`config.mk`:
```
export PLATFORM = asap7
export DESIGN_NAME = nl2_cln_cfifo
export DESIGN_NICKNAME = d
export VERILOG_FILES = /design/src/rtl/nl2_cln_cfifo.sv
export SDC_FILE = /design/constraint.sdc
export NUM_CORES = 1
export LEC_CHECK = 0
export BUFFER_PORTS_ARGS = -buffer_cell BUFx2_ASAP7_75t_R
export CAP_MARGIN = 20
export CORE_AREA = 2 2 6.1 6.3
export CORNER = TC
export CTS_BUF_LIST = BUFx8_ASAP7_75t_R
export DETAILED_ROUTE_END_ITERATION = 16
export DIE_AREA = 0 0 8.1 8.3
export PLACE_DENSITY = 0.89
export RECOVER_POWER = 50
export SLEW_MARGIN = 20
export SYNTH_ARGS = -nofsm -noshare
export SYNTH_HDL_FRONTEND = slang
export SYNTH_SLANG_ARGS = --single-unit
```
`constraint.sdc`:
```
# times in ps, capacitances in fF
create_clock -name clk -period 430 [get_ports clk]
set_input_delay 21.5 -clock clk [delete_from_list [all_inputs] [get_ports clk]]
set_output_delay 21.5 -clock clk [all_outputs]
set_load 2 [all_outputs]
```
`src/rtl/nl2_cln_cfifo.sv`:
```
// nl2_cln_cfifo: pointer-based circular FIFO for L2 cleanup request paths.
// Supports any DEPTH >= 2 without data shifting. Also provides an occupancy
// count, full/almost-empty thresholds, a synchronous flush, sticky
// overflow/underflow flags and a peak-occupancy monitor.
module nl2_cln_cfifo #(
  parameter int WIDTH           = 1,
  parameter int DEPTH           = 2,
  parameter int FULL_THRESHOLD  = 1,
  parameter int EMPTY_THRESHOLD = 1,
  localparam int CW             = $clog2(DEPTH + 1)
) (
  input  logic             clk,
  input  logic             rst_a,
  input  logic [WIDTH-1:0] fifo_in,
  input  logic             push,
  input  logic             pop,
  input  logic             flush,
  input  logic             err_clr,
  output logic             fifo_full,
  output logic             fifo_almost_empty,
  output logic             fifo_head_valid,
  output logic [WIDTH-1:0] fifo_head_data,
  output logic [CW-1:0]    fifo_count,
  output logic [CW-1:0]    fifo_peak,
  output logic             fifo_ovf,
  output logic             fifo_unf
);

  localparam int PW = $clog2(DEPTH);
  localparam logic [CW-1:0] DEPTH_C     = CW'(DEPTH);
  localparam logic [CW-1:0] FULL_LIMIT  = CW'(DEPTH - FULL_THRESHOLD);
  localparam logic [CW-1:0] EMPTY_LIMIT = CW'(EMPTY_THRESHOLD);
  localparam logic [PW-1:0] PTR_LAST    = PW'(DEPTH - 1);

  logic [WIDTH-1:0] mem_q [DEPTH];
  logic [WIDTH-1:0] mem_d [DEPTH];
  logic [PW-1:0]    wr_ptr_q, wr_ptr_d;
  logic [PW-1:0]    rd_ptr_q, rd_ptr_d;
  logic [CW-1:0]    count_q, count_d;
  logic [CW-1:0]    peak_q, peak_d;
  logic             ovf_q, ovf_d;
  logic             unf_q, unf_d;

  logic pop_acc;
  logic push_acc;
  logic ovf_set;
  logic unf_set;

  // Accept/drop decisions; a pop at full frees the slot the push needs,
  // and flush suppresses every push/pop side effect for its cycle.
  always_comb begin
    pop_acc  = pop & (count_q != '0);
    push_acc = push & ((count_q != DEPTH_C) | pop_acc);
    ovf_set  = ~flush & push & ~push_acc;
    unf_set  = ~flush & pop & (count_q == '0);
  end

  // Next-state for storage, pointers, occupancy and monitor flags.
  always_comb begin
    mem_d    = mem_q;
    wr_ptr_d = wr_ptr_q;
    rd_ptr_d = rd_ptr_q;
    count_d  = count_q;
    if (flush) begin
      for (int i = 0; i < DEPTH; i++) begin
        mem_d[i] = '0;
      end
      wr_ptr_d = '0;
      rd_ptr_d = '0;
      count_d  = '0;
    end else begin
      // Vacated slots are zeroed so an empty FIFO always presents zero
      // data; a same-cycle push into that slot overrides the clear.
      if (pop_acc) begin
        mem_d[rd_ptr_q] = '0;
        rd_ptr_d = (rd_ptr_q == PTR_LAST) ? '0 : rd_ptr_q + 1'b1;
      end
      if (push_acc) begin
        mem_d[wr_ptr_q] = fifo_in;
        wr_ptr_d = (wr_ptr_q == PTR_LAST) ? '0 : wr_ptr_q + 1'b1;
      end
      if (push_acc && !pop_acc) begin
        count_d = count_q + 1'b1;
      end else if (!push_acc && pop_acc) begin
        count_d = count_q - 1'b1;
      end
    end

    // err_clr restarts the peak from the new occupancy; otherwise track max.
    if (err_clr) begin
      peak_d = count_d;
    end else if (count_d > peak_q) begin
      peak_d = count_d;
    end else begin
      peak_d = peak_q;
    end

    // A new error event in the clearing cycle still leaves the flag set.
    ovf_d = ovf_set | (ovf_q & ~err_clr);
    unf_d = unf_set | (unf_q & ~err_clr);
  end

  // State registers with asynchronous reset discarding all contents.
  always_ff @(posedge clk or posedge rst_a) begin
    if (rst_a) begin
      for (int i = 0; i < DEPTH; i++) begin
        mem_q[i] <= '0;
      end
      wr_ptr_q <= '0;
      rd_ptr_q <= '0;
      count_q  <= '0;
      peak_q   <= '0;
      ovf_q    <= 1'b0;
      unf_q    <= 1'b0;
    end else begin
      mem_q    <= mem_d;
      wr_ptr_q <= wr_ptr_d;
      rd_ptr_q <= rd_ptr_d;
      count_q  <= count_d;
      peak_q   <= peak_d;
      ovf_q    <= ovf_d;
      unf_q    <= unf_d;
    end
  end

  // Outputs depend only on registered state, never on this cycle's inputs.
  always_comb begin
    fifo_full         = count_q > FULL_LIMIT;
    fifo_almost_empty = count_q < EMPTY_LIMIT;
    fifo_head_valid   = count_q != '0;
    fifo_head_data    = fifo_head_valid ? mem_q[rd_ptr_q] : '0;
    fifo_count        = count_q;
    fifo_peak         = peak_q;
    fifo_ovf          = ovf_q;
    fifo_unf          = unf_q;
  end

endmodule

```
==> results of run 1 <==
power by group through the flow:
stage	Clock [mW]	Combinational, mW	Sequential, mW
global placement	0	0.0167	0.0235
CTS	0.0418	0.0172	0.0233
floorplan	0	0.0122	0.0234
global route	0.0436	0.0181	0.0235
finish	0.0415	0.0171	0.0233
detailed placement	0	0.0169	0.0236
per-layer routing:
layer  track usage  routed length, um  part of all wire
M5         0.02738                 17             0.096
M3         0.05989                 74              0.42
M6               0                  0                 0
M4         0.02160                 20              0.11
M2         0.06960                 66              0.37
M7               0                  0                 0
registers in the layout, indices dropped and copies added, names as in the netlist:
signal,flops
mem_q,2
fifo_peak,2
wr_ptr_q,1
fifo_count,2
fifo_unf,1
fifo_ovf,1
rd_ptr_q,1
critical path: cells and delay by family (launching register included):
kind / cells / cell delay, ps
AOI/OAI and AO/OA: 1 / 34
buffers and inverters: 1 / 21
DFF: 1 / 83
and+or+nand+nor: 1 / 41
cell usage in the layout (no fill, tap or decap), drive strengths merged:
master	count
OA211	1
NAND2	5
AO21	3
OR2	1
OA21	5
XOR2	1
AND4	1
AND5	1
AO32	1
INV	15
AOI21	2
AND3	4
TIEHI	10
AO211	1
OR3	4
DFFASRHQN	10
OAI21	1
AO221	1
NOR2	2
AOI22	1
OAI22	1
BUF	22
logic make-up (layout without fill, tap and decap cells):
family,count (synthesis),after routing,synth area share
buffers and inverters,17,37,0.1139
DFF,10,10,0.4355
xor gates and xnor gates,1,1,0.01843
and+or+nand+nor,18,18,0.1943
other,1,10,0.005025
AOI/OAI and AO/OA,17,17,0.2328
repair_timing:
item                                   CTS  global route
setup buffers                            0             0
endpoints found under the hold margin   11             0
hold buffers                             2             0
final cells by class:
| class | instances | area (um2) |
|---|---|---|
| fill | 90 | 4.418 |
| multi-input combinational | 36 | 3.878 |
| tie | 10 | 0.4374 |
| inverter | 15 | 0.7727 |
| tap | 30 | 0.8748 |
| sequential | 10 | 3.791 |
| clock buffer | 4 | 0.6998 |
| timing repair buffer | 18 | 1.312 |
worst max path at each step:
| stage | startpoint | end | cells past startpoint | slack (ps) |
|---|---|---|---|---|
| finish | fifo_count[0] | fifo_head_data | 3 | 187 |
| global route | fifo_count[0] | fifo_head_data | 3 | 178 |
| CTS | fifo_count[0] | fifo_head_data | 3 | 185 |
| detailed placement | fifo_count[1] | fifo_peak[0] | 5 | 202 |
| global placement | fifo_count[1] | fifo_peak[0] | 5 | 203 |
| floorplan | fifo_count[1] | fifo_peak[0] | 5 | 207 |
metrics by stage:
step	utilization	power, mW
6_report	0.7270	0.08184
5_1_grt	0.7270	0.08515
4_1_cts	0.7270	0.08233
3_5_place_dp	0.6748	0.04048
3_3_place_gp	0.6748	0.04023
2_1_floorplan	-	0.03556
==> flow_metrics.tcl, run 1 <==
set metrics [dict create \
    outcome "completed" \
    leakagePower_nw 8.096 \
    min_period_ps 243.3 \
    finalNetCount 101 \
    fin_tns_setup_ps 0 \
    cts_resized 0 \
    grt_overflow 0 \
    hold_viol_final 0 \
    r2r-end "fifo_peak[0]" \
    antenna_cells 0 \
    min_to "mem_q[1]" \
    h-tree-depth 1 \
    ys_ff_latch 10 \
    synthTopCellsByArea "DFFASRHQNx1, OA21x2, INVx1" \
    holdPathStages 3 \
    wirelength_um 178 \
    cp_max_fo 5 \
    rows 15 \
    ys.flop_type "DFFASRHQNx1" \
    syn_area_um2 8.704 \
    switching_share 0.2687 \
    r2r_setup_slack_ps 202 \
    cts.sinks 10 \
    numCtsBuffers 3 \
    p_sw_uw 21.99 \
    die_area_um2 67.23 \
    wl_per_cell_um 1.447 \
    insertion_delay_ps 42 \
    final.setup.worst_slack_ps 186.7 \
    p_per_area_nw_per_um2 6955 \
    crit_chain "NAND2x1 -> OA211x2 -> BUFx2" \
    postPlaceCellArea_um2 10.92 \
    place_inst 117 \
    cts_tree "done" \
    drc 0 \
    clock-root-buffer "BUFx8" \
    synth_area_leader_cell "DFFASRHQNx1" \
    crit_path_start_kind "flop" \
    whs_ps 5.552 \
    grt_pass1_vias 645 \
    p_seq_frac 0.284 \
    min_path_type "in2reg" \
    fin_crit_sh 0.5658 \
    first_pass_iters 2 \
    synthTopCellsByCount "DFFASRHQNx1, INVx1, NAND2x1, OA21x2, OR3x1" \
    place_worst_setup_slack_ps 202.1 \
    slew_headroom 0.7312 \
    grt_pass1_wl_um 295 \
    gp_congestion 0.5142 \
    ant_nets 0 \
    clockBufferDepth 2 \
    clk_pin_slew_ps 11 \
    max_cap_viol_count 0 \
    synth.distinct_cells 28 \
    grt_usage 0.03578 \
    worst_pin_slew_ps 86.03 \
    synth_cells 64 \
    cpMaxStageDelayCell "DFFASRHQNx1" \
    num_io_pins 17 \
    post-route-cell-area_um2 11.77 \
    fin_skew_ps 0.9478 \
    internal_power_uw 59.84 \
    vias 670 \
    slew_violations 0 \
    synth_top_area_share 0.4355 \
    reg2reg_from "fifo_count[1]" \
    drive_gt1_frac 0.4086 \
    grt_setup_unrepaired "false" \
    hold_start "fifo_in" \
    worstPathRequired_ps 409 \
    fp.dieH_um 8.300 \
    syn_area_per_cell_um2 0.1360 \
    critPathKind "reg2out" \
    async_flop_share 1.000 \
    initial_core_util 0.5378 \
    io_buffers 16 \
    via_per_inst 5.447 \
    combPwrFrac 0.209 \
    grt_max_degree 11 \
    ys_seq_area_frac 0.4355 \
    drt-initial-drc-count 21 \
    core_area_um2 16.18 \
    slowest_delay_ps 83 \
    cp_data_arrival_time_ps 222 \
    fin_cells 123 \
    fmax_ghz 4.110 \
    synth_warnings 1 \
    post-dp-hpwl_um 141.7 \
    crit_path_end_kind "output port" \
    setup_viol 0 \
    peakVddDrop_mv 2.296 \
    p_clk_frac 0.507 \
    r2r_cells 5 \
    dieWidth_um 8.100 \
    areaGrowthSynthToFinish_pct 35.18 \
]
Note: power is estimated with default switching activity, not from simulation.
==> run 2: changes to the inputs <==
CORE_AREA = unset   (was 2 2 6.1 6.3)
CORE_MARGIN = 2   (was unset)
CORE_UTILIZATION = 54   (was unset)
DIE_AREA = unset   (was 0 0 8.1 8.3)
PLACE_DENSITY = 0.9   (was 0.89)
clock period = 250 ps   (was 430 ps; I/O delays follow)
==> flow_metrics.tcl, run 2 (synthesis gave the netlist of run 1 again) <==
set metrics [dict create \
    outcome "completed" \
    post-route-cell-area_um2 11.78 \
    cts.sinks 10 \
    cp_max_fo 5 \
    io_buffers 16 \
    vias 679 \
    fin_crit_sh 0.9720 \
    cts_hold_buf 3 \
    cp_data_arrival_time_ps 269 \
    areaGrowthSynthToFinish_pct 35.35 \
    cts_resized 0 \
    peakVddDrop_mv 3.436 \
    numCtsBuffers 3 \
    clk_pin_slew_ps 11 \
    slew_violations 0 \
    min_path_type "in2reg" \
    fmax_ghz 4.115 \
    grt_setup_unrepaired "false" \
    clock-root-buffer "BUFx8" \
    finalNetCount 102 \
    post-dp-hpwl_um 143.3 \
    num_io_pins 17 \
    wirelength_um 182 \
    slew_headroom 0.7401 \
    switching_share 0.2718 \
    crit_path_end_kind "flop" \
    clockBufferDepth 2 \
    final.setup.worst_slack_ps 7.009 \
    fin_tns_setup_ps 0 \
    worstPathRequired_ps 276 \
    min_period_ps 243.0 \
    worst_pin_slew_ps 83.18 \
    max_cap_viol_count 0 \
    mostFrequentLayoutCells "BUFx2, INVx1, DFFASRHQNx1, TIEHIx1" \
    grt_overflow 0 \
    initial_core_util 0.5841 \
    insertion_delay_ps 42 \
    setup_viol 0 \
    via_per_inst 5.566 \
    antenna_cells 0 \
    critPathKind "reg2reg" \
    internal_power_uw 103.2 \
    crit_path_start_kind "flop" \
    layout_commonest_cell "BUFx2" \
    fill_cells 82 \
    place_worst_setup_slack_ps 23.43 \
    drive_gt1_frac 0.4149 \
    grt_pass1_vias 656 \
    drt-initial-drc-count 6 \
    fin_skew_ps 0.9147 \
    grt_pass1_wl_um 306 \
    postPlaceCellArea_um2 10.86 \
    p_sw_uw 38.52 \
    p_clk_frac 0.507 \
    first_pass_iters 2 \
    rows 14 \
    core_area_um2 14.90 \
    gp_congestion 0.5102 \
    dieWidth_um 8.014 \
    hold_viol_final 0 \
    p_per_area_nw_per_um2 12030 \
    cts_setup_buffers 0 \
    wl_per_cell_um 1.492 \
    h-tree-depth 1 \
    combPwrFrac 0.210 \
    fp.dieH_um 8.014 \
    grt_max_degree 11 \
    die_area_um2 64.22 \
    grt_usage 0.03729 \
    cts_tree "done" \
    drc 0 \
    p_seq_frac 0.283 \
    leakagePower_nw 8.201 \
    ant_nets 0 \
]
run 2: cell types whose count changed in the layout (fill, tap and decap cells not counted), sizes merged:
| cell | previous run | this run |
|---|---|---|
| BUF | 22 | 23 |
run 2: worst paths after layout:
path / start / to / slack, ps / depth (start not counted)
worst min register to register: fifo_peak[0] / fifo_peak[0] / 58 / 1
worst max register to register: fifo_count[0] / mem_q[1] / 7 / 6
max in group asynchronous: rst_a / mem_q[0] / 226 / 3
min in group asynchronous: rst_a / fifo_ovf / 6 / 3
worst min-delay path: err_clr / fifo_peak[0] / 2 / 4
worst max-delay path: fifo_count[0] / mem_q[1] / 7 / 6
run 2: critical path, stage by stage, from the launching register on:
cell and delay, ps:
DFFASRHQNx1 82, INVx4 14, OR3x1 38, AND3x2 28
OR3x1 31, AOI21x1 13, BUFx2 19
run 2: power by group through the flow:
stage / Sequential (mW) / Clock, mW / Combinational (mW)
3_3_place_gp: 0.0405 / 0 / 0.0287
5_1_grt: 0.0404 / 0.0744 / 0.0314
2_1_floorplan: 0.0402 / 0 / 0.0210
4_1_cts: 0.0401 / 0.0718 / 0.0299
3_5_place_dp: 0.0406 / 0 / 0.0290
6_report: 0.0401 / 0.0718 / 0.0297
run 2: area by class of cell:
class | count | area [um2] | area share
tap | 28 | 0.8165 | 0.06931
clock buffer | 4 | 0.6998 | 0.05941
timing repair buffer | 19 | 1.385 | 0.1176
multi-input combinational | 36 | 3.878 | 0.3292
inverter | 15 | 0.7727 | 0.06559
sequential | 10 | 3.791 | 0.3218
tie | 10 | 0.4374 | 0.03713
run 2: per-layer routing:
| layer | vias up | GRT usage | routed length, um |
|---|---|---|---|
| M6 | 0 | 0 | 0 |
| M1 | 261 | - | - |
| M4 | 11 | 0.01362 | 17 |
| M2 | 368 | 0.07401 | 69 |
| M3 | 39 | 0.06667 | 83 |
| M7 | - | 0 | 0 |
| M5 | 0 | 0.02947 | 13 |
run 2: metrics by stage:
stage,utilization,instances,hold slack (ps),power [mW]
2_1_floorplan,-,73,7.114,0.06117
3_3_place_gp,0.7290,115,33.91,0.06921
3_5_place_dp,0.7290,115,34.24,0.06960
4_1_cts,0.7906,122,1.857,0.1418
5_1_grt,0.7906,122,4.890,0.1462
6_report,0.7906,122,2.387,0.1417
